### config.mk
export PLATFORM = ihp-sg13g2
export DESIGN_NAME = bcd_result_converter
export DESIGN_NICKNAME = d
export VERILOG_FILES = /design/src/rtl/bcd_result_converter.sv
export SDC_FILE = /design/constraint.sdc
export NUM_CORES = 1
export LEC_CHECK = 0
export ABC_AREA = 0
export BUFFER_PORTS_ARGS = -buffer_cell sg13g2_buf_1
export CAP_MARGIN = 40
export CORE_ASPECT_RATIO = 2
export CORE_MARGIN = 20
export CORE_UTILIZATION = 24
export CTS_BUF_LIST = sg13g2_buf_2
export DETAILED_ROUTE_END_ITERATION = 6
export SYNTH_ARGS = -nofsm -noshare
export SYNTH_HDL_FRONTEND = slang
export SYNTH_SLANG_ARGS = --single-unit
### constraint.sdc
create_clock -name clk -period 2.75 [get_ports clk]
set_input_delay 0.1375 -clock clk [delete_from_list [all_inputs] [get_ports clk]]
set_output_delay 0.1375 -clock clk [all_outputs]
set_load 0.01 [all_outputs]
### src/rtl/bcd_result_converter.sv
// bcd_result_converter: converts the mini ALU's unsigned binary result into packed
// BCD digits using iterative double-dabble (add-3 then shift, one bit per clock).
// A start/busy/done handshake frames each conversion. bcd_out and overflow hold the
// last converted value until the next conversion completes.
// Optional build macro BCD_SEG7_EN adds seg_n, the registered active-low gfedcba
// seven-segment pattern for each displayed digit.
module bcd_result_converter #(
    parameter int BIN_W  = 20,
    parameter int DIGITS = 6
) (
    input  logic                  clk,
    input  logic                  rst,
    input  logic                  start,
    input  logic [BIN_W-1:0]      bin_in,
    output logic                  busy,
    output logic                  done,
    output logic [4*DIGITS-1:0]   bcd_out,
    output logic                  overflow
`ifdef BCD_SEG7_EN
    ,
    output logic [7*DIGITS-1:0]   seg_n
`endif
);

    // Scratch keeps one extra digit above the displayed ones so that values of
    // 10^DIGITS and above can be flagged rather than silently wrapped.
    localparam int SCR_W = 4 * (DIGITS + 1);
    localparam int CNT_W = $clog2(BIN_W + 1);
    localparam logic [CNT_W-1:0] LAST_CNT = CNT_W'(BIN_W - 1);

    typedef enum logic [1:0] {
        ST_IDLE,
        ST_SHIFT,
        ST_DONE
    } state_t;

    state_t              state_q, state_d;
    logic [SCR_W-1:0]    scr_q, scr_d;
    logic [BIN_W-1:0]    bin_q, bin_d;
    logic [CNT_W-1:0]    cnt_q, cnt_d;
    logic                busy_q, busy_d;
    logic                done_q, done_d;
    logic [4*DIGITS-1:0] bcd_q, bcd_d;
    logic                ovf_q, ovf_d;
    logic [SCR_W-2:0]    adj;
    logic                top_nz;

    // Add 3 to every scratch digit that is 5 or more. The MSB of the top digit is
    // shifted out on the following shift, so only the remaining bits are returned.
    function automatic logic [SCR_W-2:0] dabble_adjust(input logic [SCR_W-1:0] s);
        logic [SCR_W-2:0] r;
        logic [3:0]       top;
        r = s[SCR_W-2:0];
        for (int i = 0; i < DIGITS; i++) begin
            if (s[4*i +: 4] >= 4'd5) begin
                r[4*i +: 4] = s[4*i +: 4] + 4'd3;
            end
        end
        top = s[SCR_W-1 -: 4];
        if (top >= 4'd5) begin
            r[SCR_W-2 -: 3] = 3'(top + 4'd3);
        end
        return r;
    endfunction

`ifdef BCD_SEG7_EN
    logic [7*DIGITS-1:0] seg_q, seg_d;

    // Active-low gfedcba pattern for one BCD digit; non-decimal codes blank.
    function automatic logic [6:0] seg7_encode(input logic [3:0] d);
        case (d)
            4'd0:    return 7'h40;
            4'd1:    return 7'h79;
            4'd2:    return 7'h24;
            4'd3:    return 7'h30;
            4'd4:    return 7'h19;
            4'd5:    return 7'h12;
            4'd6:    return 7'h02;
            4'd7:    return 7'h78;
            4'd8:    return 7'h00;
            4'd9:    return 7'h10;
            default: return 7'h7F;
        endcase
    endfunction
`endif

    assign adj    = dabble_adjust(scr_q);
    assign top_nz = |scr_q[SCR_W-1 -: 4];

    // Next-state and datapath computation for the IDLE/SHIFT/DONE sequencer.
    always_comb begin
        state_d = state_q;
        scr_d   = scr_q;
        bin_d   = bin_q;
        cnt_d   = cnt_q;
        busy_d  = busy_q;
        done_d  = 1'b0;
        bcd_d   = bcd_q;
        ovf_d   = ovf_q;
`ifdef BCD_SEG7_EN
        seg_d   = seg_q;
`endif
        case (state_q)
            ST_IDLE: begin
                if (start) begin
                    bin_d   = bin_in;
                    scr_d   = '0;
                    cnt_d   = '0;
                    busy_d  = 1'b1;
                    state_d = ST_SHIFT;
                end
            end
            ST_SHIFT: begin
                scr_d = {adj, bin_q[BIN_W-1]};
                bin_d = {bin_q[BIN_W-2:0], 1'b0};
                cnt_d = cnt_q + 1'b1;
                if (cnt_q == LAST_CNT) begin
                    // busy drops as DONE is entered so busy and done never overlap.
                    busy_d  = 1'b0;
                    state_d = ST_DONE;
                end
            end
            ST_DONE: begin
                bcd_d   = scr_q[4*DIGITS-1:0];
                ovf_d   = top_nz;
                done_d  = 1'b1;
                state_d = ST_IDLE;
`ifdef BCD_SEG7_EN
                for (int i = 0; i < DIGITS; i++) begin
                    seg_d[7*i +: 7] = top_nz ? 7'h3F : seg7_encode(scr_q[4*i +: 4]);
                end
`endif
            end
            default: begin
                state_d = ST_IDLE;
                busy_d  = 1'b0;
            end
        endcase
    end

    // State, datapath and registered outputs; reset aborts any conversion in flight.
    always_ff @(posedge clk) begin
        if (rst) begin
            state_q <= ST_IDLE;
            scr_q   <= '0;
            bin_q   <= '0;
            cnt_q   <= '0;
            busy_q  <= 1'b0;
            done_q  <= 1'b0;
            bcd_q   <= '0;
            ovf_q   <= 1'b0;
`ifdef BCD_SEG7_EN
            seg_q   <= {DIGITS{7'h7F}};
`endif
        end else begin
            state_q <= state_d;
            scr_q   <= scr_d;
            bin_q   <= bin_d;
            cnt_q   <= cnt_d;
            busy_q  <= busy_d;
            done_q  <= done_d;
            bcd_q   <= bcd_d;
            ovf_q   <= ovf_d;
`ifdef BCD_SEG7_EN
            seg_q   <= seg_d;
`endif
        end
    end

    assign busy     = busy_q;
    assign done     = done_q;
    assign bcd_out  = bcd_q;
    assign overflow = ovf_q;
`ifdef BCD_SEG7_EN
    assign seg_n    = seg_q;
`endif

endmodule
==> results_dict.tcl, run 1 <==
set metrics [dict create \
    status "finished with violations" \
    violations "fanout limit" \
    synth_cell_type_count 27 \
    core_um2 29700 \
    path_max_fanout 8 \
    io_buffer_count 49 \
    root_buffer "buf_2" \
    numCtsBuffers 17 \
    synth.yosys.seq_area_share_pct 55.1 \
    crit_required_ns 2.95 \
    powerDensity_nw_per_um2 252 \
    finalPower_mw 2.17 \
    worst_setup_path_start_kind "flip-flop" \
    grt_pass1_wl_um 21100 \
    grt_overflow 0 \
    routedWlPerCell_um 21.0 \
    post_cts_resized 0 \
    drtPass1Iterations 4 \
    antenna_found_initial 0 \
    initial_core_util_pct 24.5 \
    ys_ff_latch 82 \
    setup_tns_ns 0 \
    drc 0 \
    tightest_slew_ns 0.269 \
    vias_per_cell 5.29 \
    drt_wl_total_um 13200 \
    grt_max_degree 17 \
    drv_cap 0 \
    syn_to_final_growth_pct 18.2 \
    drive_gt1_share_pct 3.35 \
    fin_nets 638 \
    ant_nets 0 \
    clockBufferDepth 2 \
    max_freq_ghz 0.668 \
    hp-class "in2reg" \
    htree_levels 4 \
    die_y_um 287 \
    ioPinCount 50 \
    ir_drop_uv 4520 \
    drv_fanout 1 \
    cts.clk_slew.worst_paths_ns 0.08 \
    crit_type "reg2reg" \
    setup_viol 0 \
    drtIter0Drc 192 \
    period_minus_slack_ns 1.50 \
    vias 3314 \
    slew_headroom_pct 89.3 \
    dieArea_um2 46800 \
    row_count 64 \
    tap-cell-count 0 \
    finalHoldViolations 0 \
    synth_top_cell_by_area "dfrbpq_1" \
    cts_tree "built" \
    fin_skew_ns 0.0148 \
    fp.dieW_um 163 \
    hpwl_um 10100 \
    syn_area_per_cell_um2 16.5 \
    clock-sinks 82 \
    drv_slew 0 \
    synth_area_leaders "dfrbpq_1 (55%), nand2_1 (9.0%), a21oi_1 (7.5%)" \
    syn_area_um2 7300 \
    place_ws_ns 1.29 \
    yosys_warnings 1 \
    grt_pass1_vias 3298 \
    diodes 0 \
    rsz0062_at_grt "no" \
    leakage_nw 1330 \
    grtUsageTotal_pct 4.01 \
    worstSetupEndpointType "flip-flop" \
    synth_top_area_share_pct 55.1 \
    fin_ws_ns 1.25 \
    gp_congestion 0.495 \
    synthCells 443 \
    arrival_ns 1.70 \
    fin_crit_sh_pct 54.4 \
    clock_latency_ns 0.34 \
]
kinds of logic after synthesis:
group / Yosys count / synth area share (%)
flip-flops: 82 / 55.1
other: 1 / 0.0995
AND/OR/NAND/NOR: 169 / 18.3
buffers and inverters: 54 / 7.01
XOR/XNOR: 6 / 1.19
AO/OA/AOI/OAI: 127 / 17.3
multiplexers: 4 / 0.995
routing by layer:
layer	share of wire, %	global-route usage [%]	vias to the layer above	wire (um)
Metal3	39	5.53	69	5190
Metal2	57	11.1	1395	7500
Metal4	3.6	0.0290	2	474
Metal1	-	-	1848	-
Metal5	0.20	0	-	27
path summary, 6_finish.rpt:
kind,startpoint,depth (start not counted),slack [ns],to
worst max-delay path,state_q[0]$_SDFFE_PP0P_,7,1.25,scr_q[18]$_SDFFE_PP0P_
worst min-delay path,bin_in[16],4,0.08,bin_q[16]$_SDFFE_PP0P_
worst max register to register,state_q[0]$_SDFFE_PP0P_,7,1.25,scr_q[18]$_SDFFE_PP0P_
worst min register to register,bcd_out[10]$_SDFFE_PP0P_,2,0.30,bcd_out[10]$_SDFFE_PP0P_
timing repair:
action	CTS	global route
endpoints found under the hold margin	16	0
setup buffers	0	0
hold buffers	16	0
critical path, stage by stage (launching register included):
cell and delay, ns:
dfrbpq_1 0.30, or2_1 0.16, a21oi_1 0.22, buf_1 0.21, buf_1 0.15, buf_1 0.19, nand2_1 0.09, o21ai_1 0.05
synth_stat cells:
cell type  count
nor2_2         2
xnor2_1        6
buf_8          4
buf_4          5
inv_1         26
nand2b_1       4
nand4_1        3
buf_2          9
buf_16         1
inv_8          1
and3_1         1
o21ai_1       36
a21oi_1       60
or2_1          8
a22oi_1       15
mux2_1         4
tiehi          1
nor2b_1        4
nor3_1         4
nand2_1       90
nor2_1        36
buf_1          8
nand2b_2       1
nand3_1        9
dfrbpq_1      82
nor4_1         7
a221oi_1      16
power breakdown:
group          switching [mW]  internal [mW]  total [mW]
combinational          0.0686         0.0450       0.114
sequential             0.0120           1.63        1.64
clock                   0.283          0.136       0.420
per-stage QoR:
step                      area (um^2)  utilization [%]  hold slack (ns)  std cells
after CTS                        8630             29.0           0.0482        627
after global routing             8630             29.0           0.0376        627
after detailed placement         8140             27.4            0.289        580
final                            8630             29.0           0.0833        627
after floorplan                  7890                -            0.250        524
after global placement           8140             27.4            0.284        580
flip-flops by register name, summed over array words and instances, names as in the netlist:
| name | flops |
|---|---|
| cnt_q | 5 |
| done | 1 |
| overflow | 1 |
| bin_q | 20 |
| scr_q | 28 |
| state_q | 2 |
| busy | 1 |
| bcd_out | 24 |
layout by cell type, fill, tap and decap left out, types with 9 or more instances in the layout:
cell type | Yosys | layout
inv_1 | 26 | 40
nand2_1 | 90 | 90
nand3_1 | 9 | 9
dfrbpq_1 | 82 | 82
buf_2 | 9 | 17
buf_1 | 8 | 83
a22oi_1 | 15 | 15
o21ai_1 | 36 | 36
a221oi_1 | 16 | 16
a21oi_1 | 60 | 60
tiehi | 1 | 82
nor2_1 | 36 | 36
dlygate4sd3_1 | 0 | 16
layout make-up:
type | instances | area, um^2
Clock buffer | 17 | 154
Fill cell | 2051 | 21100
Multi-Input combinational cell | 306 | 2760
Timing Repair Buffer | 99 | 864
Clock inverter | 14 | 76.2
Tie cell | 82 | 595
Sequential cell | 82 | 4020
Inverter | 27 | 160
Power figures use the tool's default switching activity.
==> run 2, diff against run 1 <==
clock period = 1.57 ns   (was 2.75 ns; I/O delays follow)
==> run 2 against run 1 <==
The flow still finishes with violations (fanout limit); first-iteration DRC count rose by 7.3%; critical path depth fell by 1; utilization rose by 0.27 points; routed wire length rose by 2.1%; combinational power rose by 81%; fmax rose by 16%; setup slack got worse by 0.97 ns; register-to-register slack got worse by 0.97 ns; critical path type unchanged; critical endpoint is now cnt_q[1]$_SDFFE_PP0P_; largest cell class unchanged.
==> results_dict.tcl, run 2 (same netlist as run 1, synthesis figures left out) <==
set metrics [dict create \
    status "finished with violations" \
    violations "fanout limit" \
    cts_tree "built" \
    crit_type "reg2reg" \
    drive_gt1_share_pct 3.62 \
    drtIter0Drc 206 \
    rsz0062_at_grt "no" \
    grt_pass1_vias 3387 \
    ir_drop_uv 13500 \
    grt_max_degree 17 \
    cp_slowest_cell "dfrbpq_1" \
    worst_setup_path_start_kind "flip-flop" \
    drc 0 \
    numCtsBuffers 17 \
    hp-class "in2reg" \
    finalHoldViolations 0 \
    vias_per_cell 5.30 \
    htree_levels 4 \
    gp_congestion 0.488 \
    crit_required_ns 1.80 \
    routed-wl-metal4_um 175 \
    drv_slew 0 \
    wl_metal2_um 8030 \
    dieArea_um2 46800 \
    vias 3364 \
    drv_fanout 1 \
    io_buffer_count 49 \
    place_ws_ns 0.306 \
    hp-start "bin_in[17]" \
    tightest_slew_ns 0.319 \
    max_freq_ghz 0.777 \
    clockBufferDepth 2 \
    leakage_nw 1330 \
    die_y_um 287 \
    finalPower_mw 3.82 \
    ioPinCount 50 \
    reg2reg_slack_ns 0.28 \
    root_buffer "buf_2" \
    worstSetupEndpointType "flip-flop" \
    fp.dieW_um 163 \
    grt_overflow 0 \
    grt_pass1_wl_um 21700 \
    crit_top_cell "buf_1" \
    diodes 0 \
    period_minus_slack_ns 1.29 \
    final_cell_mix "nand2_1 (90), buf_1 (87), dfrbpq_1 (82), tiehi (82), a21oi_1 (60)" \
    whs_ns 0.0228 \
    fin_nets 646 \
    holdPathStages 4 \
    cp.depth 6 \
    fin_skew_ns 0.0199 \
    routedWlPerCell_um 21.2 \
    top_register "scr_q" \
    critical_path_buf_inv_count 2 \
    cp_slowest_stage_delay_ns 0.34 \
    crit_chain "or2_1, nand2_1, buf_1, buf_1, a22oi_1, nor2_1" \
    r2r-start "state_q[0]$_SDFFE_PP0P_" \
    path_max_fanout 8 \
    powerDensity_nw_per_um2 439 \
    grtUsageTotal_pct 4.12 \
    largest_reg_flops 28 \
    tap-cell-count 0 \
    core_um2 29700 \
    drv_cap 0 \
    syn_to_final_growth_pct 19.3 \
    fin_ws_ns 0.283 \
    antenna_found_initial 0 \
    final_core_util_pct 29.3 \
    slew_headroom_pct 87.3 \
    clock_latency_ns 0.35 \
    row_count 64 \
    arrival_ns 1.51 \
    fin_crit_sh_pct 82.0 \
    path_delay_family "simple AND/OR/NAND/NOR gates" \
    r2r_end "cnt_q[1]$_SDFFE_PP0P_" \
    initial_core_util_pct 24.5 \
    ant_nets 0 \
    setup_viol 0 \
    holdPathEnd "bin_q[17]$_SDFFE_PP0P_" \
    drt_wl_total_um 13500 \
    r2r_cells 6 \
    setup_tns_ns 0 \
    drtPass1Iterations 4 \
    dr_wl_metal3_um 5250 \
    hpwl_um 10200 \
    cts.clk_slew.worst_paths_ns 0.09 \
    final_common_cell "nand2_1" \
    clock-sinks 82 \
]
-- run 2: cell types whose count changed in the layout (fill, tap and decap cells not counted) --
cell and delta:
buf_1 +4, buf_2 +2, dlygate4sd3_1 +2
-- run 2: final cells by class --
cell class | instances | area, um^2
clock buffer | 17 | 154
multi-input combinational | 306 | 2760
clock inverter | 14 | 76.2
timing repair buffer | 107 | 943
fill | 2046 | 21000
tie | 82 | 595
inverter | 27 | 160
sequential | 82 | 4020
-- run 2: repair_timing --
action / 4_1_cts / 5_1_grt
setup buffers: 0 / 0
resized for setup: 0 / 0
hold buffers: 17 / 1
hold endpoints to repair: 17 / 1
-- run 2: worst max path at each step --
stage                                  startpoint                endpoint  slack [ns]
after global routing      state_q[1]$_SDFFE_PP0P_   cnt_q[1]$_SDFFE_PP0P_        0.12
after detailed placement  state_q[0]$_SDFFE_PP0P_   bin_q[2]$_SDFFE_PP0P_        0.31
final                     state_q[0]$_SDFFE_PP0P_   cnt_q[1]$_SDFFE_PP0P_        0.28
after floorplan           state_q[0]$_SDFFE_PP0P_  scr_q[10]$_SDFFE_PP0P_        0.67
after global placement    state_q[0]$_SDFFE_PP0P_   cnt_q[1]$_SDFFE_PP0P_        0.34
after CTS                 state_q[0]$_SDFFE_PP0P_   bin_q[2]$_SDFFE_PP0P_        0.27
-- run 2: metal layers --
layer | vias up | part of all wire [%] | track usage [%]
Metal1 | 1870 | - | -
Metal2 | 1447 | 60 | 11.7
Metal3 | 47 | 39 | 5.48
Metal4 | 0 | 1.3 | 0
Metal5 | - | 0 | 0
-- run 2: worst reg2reg max path, stage delays in order (launching register included) --
cell and delay (ns):
dfrbpq_1 0.34, or2_1 0.15, nand2_1 0.18, buf_1 0.15, buf_1 0.15, a22oi_1 0.13
nor2_1 0.05
-- run 2: power by group --
| part | switching [mW] | total [mW] | internal (mW) |
|---|---|---|---|
| clock | 0.507 | 0.747 | 0.239 |
| combinational | 0.123 | 0.206 | 0.0829 |
| sequential | 0.0204 | 2.87 | 2.85 |
-- run 2: per-stage QoR --
stage	instances	cell area, um^2
after floorplan	524	7890
after detailed placement	586	8180
after CTS	634	8690
final	635	8710
after global placement	586	8180
after global routing	635	8710
==> run 3, diff against run 2 <==
clock period = 1.19 ns   (was 1.57 ns; I/O delays follow)
==> run 3 against run 2 <==
The run still ends with fanout limit unresolved; sequential share of layout area decreased by 0.54 points; cell count increased by 1.3%; clock-buffer cell count unchanged; critical path depth unchanged; routed wire length decreased by 0.77%; worst hold slack improved by 0.039 ns; combinational power increased by 38%; largest cell class unchanged.
==> results_dict.tcl, run 3 (same netlist as run 1, synthesis figures left out) <==
set metrics [dict create \
    vias_per_cell 5.20 \
    seqPwrFrac_pct 75.3 \
    tightest_slew_ns 0.253 \
    setup_viol 0 \
    cp_slowest_cell "dfrbpq_2" \
    critical_path_buf_inv_count 2 \
    drv_fanout 1 \
    drv_cap 0 \
    hp-class "in2reg" \
    fin_crit_sh_pct 88.8 \
    syn_to_final_growth_pct 20.8 \
    setup_tns_ns 0 \
    grt_pass1_vias 3448 \
    final_core_util_pct 29.7 \
    fin_nets 654 \
    leakage_nw 1330 \
    rsz0062_at_grt "no" \
    fp.dieW_um 163 \
    vias 3342 \
    htree_levels 4 \
    dr_wl_metal3_um 5390 \
    reg2reg_slack_ns 0.13 \
    p_int_mw 4.20 \
    grt_overflow 0 \
    crit_type "reg2reg" \
    cts.clk_slew.worst_paths_ns 0.07 \
    powerDensity_nw_per_um2 571 \
    arrival_ns 1.28 \
    n_fill_cell 2021 \
    numCtsBuffers 17 \
    switching_power_mw 0.831 \
    drt_wl_total_um 13400 \
    crit_end "scr_q[7]$_SDFFE_PP0P_" \
    io_buffer_count 49 \
    largest_reg_flops 28 \
    p_clk_share_pct 19.0 \
    ioPinCount 50 \
    die_y_um 287 \
    grtUsageTotal_pct 4.06 \
    seq_area_um2 4020 \
    dp.cells 592 \
    grt_max_degree 17 \
    cp_slowest_stage_delay_ns 0.27 \
    drtPass1Iterations 4 \
    swShare_pct 16.5 \
    top_register "scr_q" \
    worst_setup_path_start_kind "flip-flop" \
    gp_congestion 0.492 \
    antenna_found_initial 0 \
    cts_tree "built" \
    ir_drop_uv 6280 \
    comb_power_share_pct 5.7 \
    row_count 64 \
    crit_chain "nand2b_1, buf_2, nor2_2, buf_1, nand3_1, nand2_1" \
    multi_input_area_um2 2760 \
    clockBufferDepth 2 \
    r2r-start "state_q[0]$_SDFFE_PP0P_" \
    routedWlPerCell_um 20.8 \
    tap-cell-count 0 \
    finalHoldViolations 0 \
    drive_gt1_share_pct 5.60 \
    root_buffer "buf_2" \
    crit_required_ns 1.41 \
    worstSetupEndpointType "flip-flop" \
    drc 0 \
    fin_area_um2 8820 \
    finalPower_mw 5.03 \
    max_freq_ghz 0.946 \
    startpoint "state_q[0]$_SDFFE_PP0P_" \
    r2r_cells 6 \
    core_um2 29700 \
    status "finished with violations" \
    period_minus_slack_ns 1.06 \
    clock-sinks 82 \
    final_cell_mix "nand2_1 (90), tiehi (82), buf_1 (82)" \
    path_max_fanout 8 \
    cp.depth 6 \
    slew_headroom_pct 89.9 \
    initial_core_util_pct 24.5 \
    grt_pass1_wl_um 21400 \
    cts_setup_buffers 0 \
    wl_metal2_um 7750 \
    path_delay_family "simple AND/OR/NAND/NOR gates" \
    violations "fanout limit" \
    drtIter0Drc 147 \
    place_area_um2 8260 \
    clock_latency_ns 0.34 \
    dieArea_um2 46800 \
    fin_skew_ns 0.0107 \
    r2r_end "scr_q[7]$_SDFFE_PP0P_" \
    final_common_cell "nand2_1" \
    stdcell_count 643 \
    routed-wl-metal4_um 220 \
    hpwl_um 10200 \
    drv_slew 0 \
    diodes 0 \
    ant_nets 0 \
]
run 3: power by group through the flow:
stage	Clock (mW)	Combinational [mW]	Sequential (mW)
4_1_cts	1.01	0.282	3.78
5_1_grt	1.13	0.326	3.78
3_5_place_dp	0	0.244	3.87
3_3_place_gp	0	0.241	3.86
6_report	0.956	0.285	3.79
2_1_floorplan	0	0.194	3.86
run 3: timing repair:
item,in CTS,in global routing
endpoints found under the hold margin,19,1
gates resized for setup,0,2
setup endpoints to repair,0,42
hold buffers,19,1
run 3: layout make-up:
| cell class | count | area share (%) |
|---|---|---|
| multi-input combinational | 306 | 31.3 |
| inverter | 27 | 1.81 |
| clock inverter | 14 | 0.864 |
| timing repair buffer | 115 | 11.9 |
| sequential | 82 | 45.6 |
| clock buffer | 17 | 1.75 |
| tie | 82 | 6.75 |
run 3: per-layer routing:
layer / up-vias / part of all wire (%) / global-route usage [%]
Metal5: - / 0 / 0
Metal4: 0 / 1.6 / 0.0193
Metal3: 45 / 40 / 5.81
Metal2: 1411 / 58 / 11.0
Metal1: 1886 / - / -
run 3: worst min path at each step:
| stage | startpoint | endpoint | cells after the start |
|---|---|---|---|
| detailed placement | bin_in[7] | bin_q[7]$_SDFFE_PP0P_ | 3 |
| finish | rst | state_q[0]$_SDFFE_PP0P_ | 3 |
| global route | rst | scr_q[2]$_SDFFE_PP0P_ | 3 |
| floorplan | bin_in[10] | bin_q[10]$_SDFFE_PP0P_ | 2 |
| CTS | bin_in[16] | bin_q[16]$_SDFFE_PP0P_ | 4 |
| global placement | bin_in[9] | bin_q[9]$_SDFFE_PP0P_ | 3 |
run 3: stage by stage:
step,hold slack [ns],worst slack (ns)
final,0.0623,0.133
after global routing,0.0257,0.0206
after CTS,0.00233,0.0481
after detailed placement,0.239,0.0826
after global placement,0.236,0.110
after floorplan,0.172,0.290
run 3: worst reg2reg max path, stage delays in order (launching register included):
cell and delay, ns:
dfrbpq_2 0.27, nand2b_1 0.12, buf_2 0.16, nor2_2 0.07, buf_1 0.16, nand3_1 0.11, nand2_1 0.05
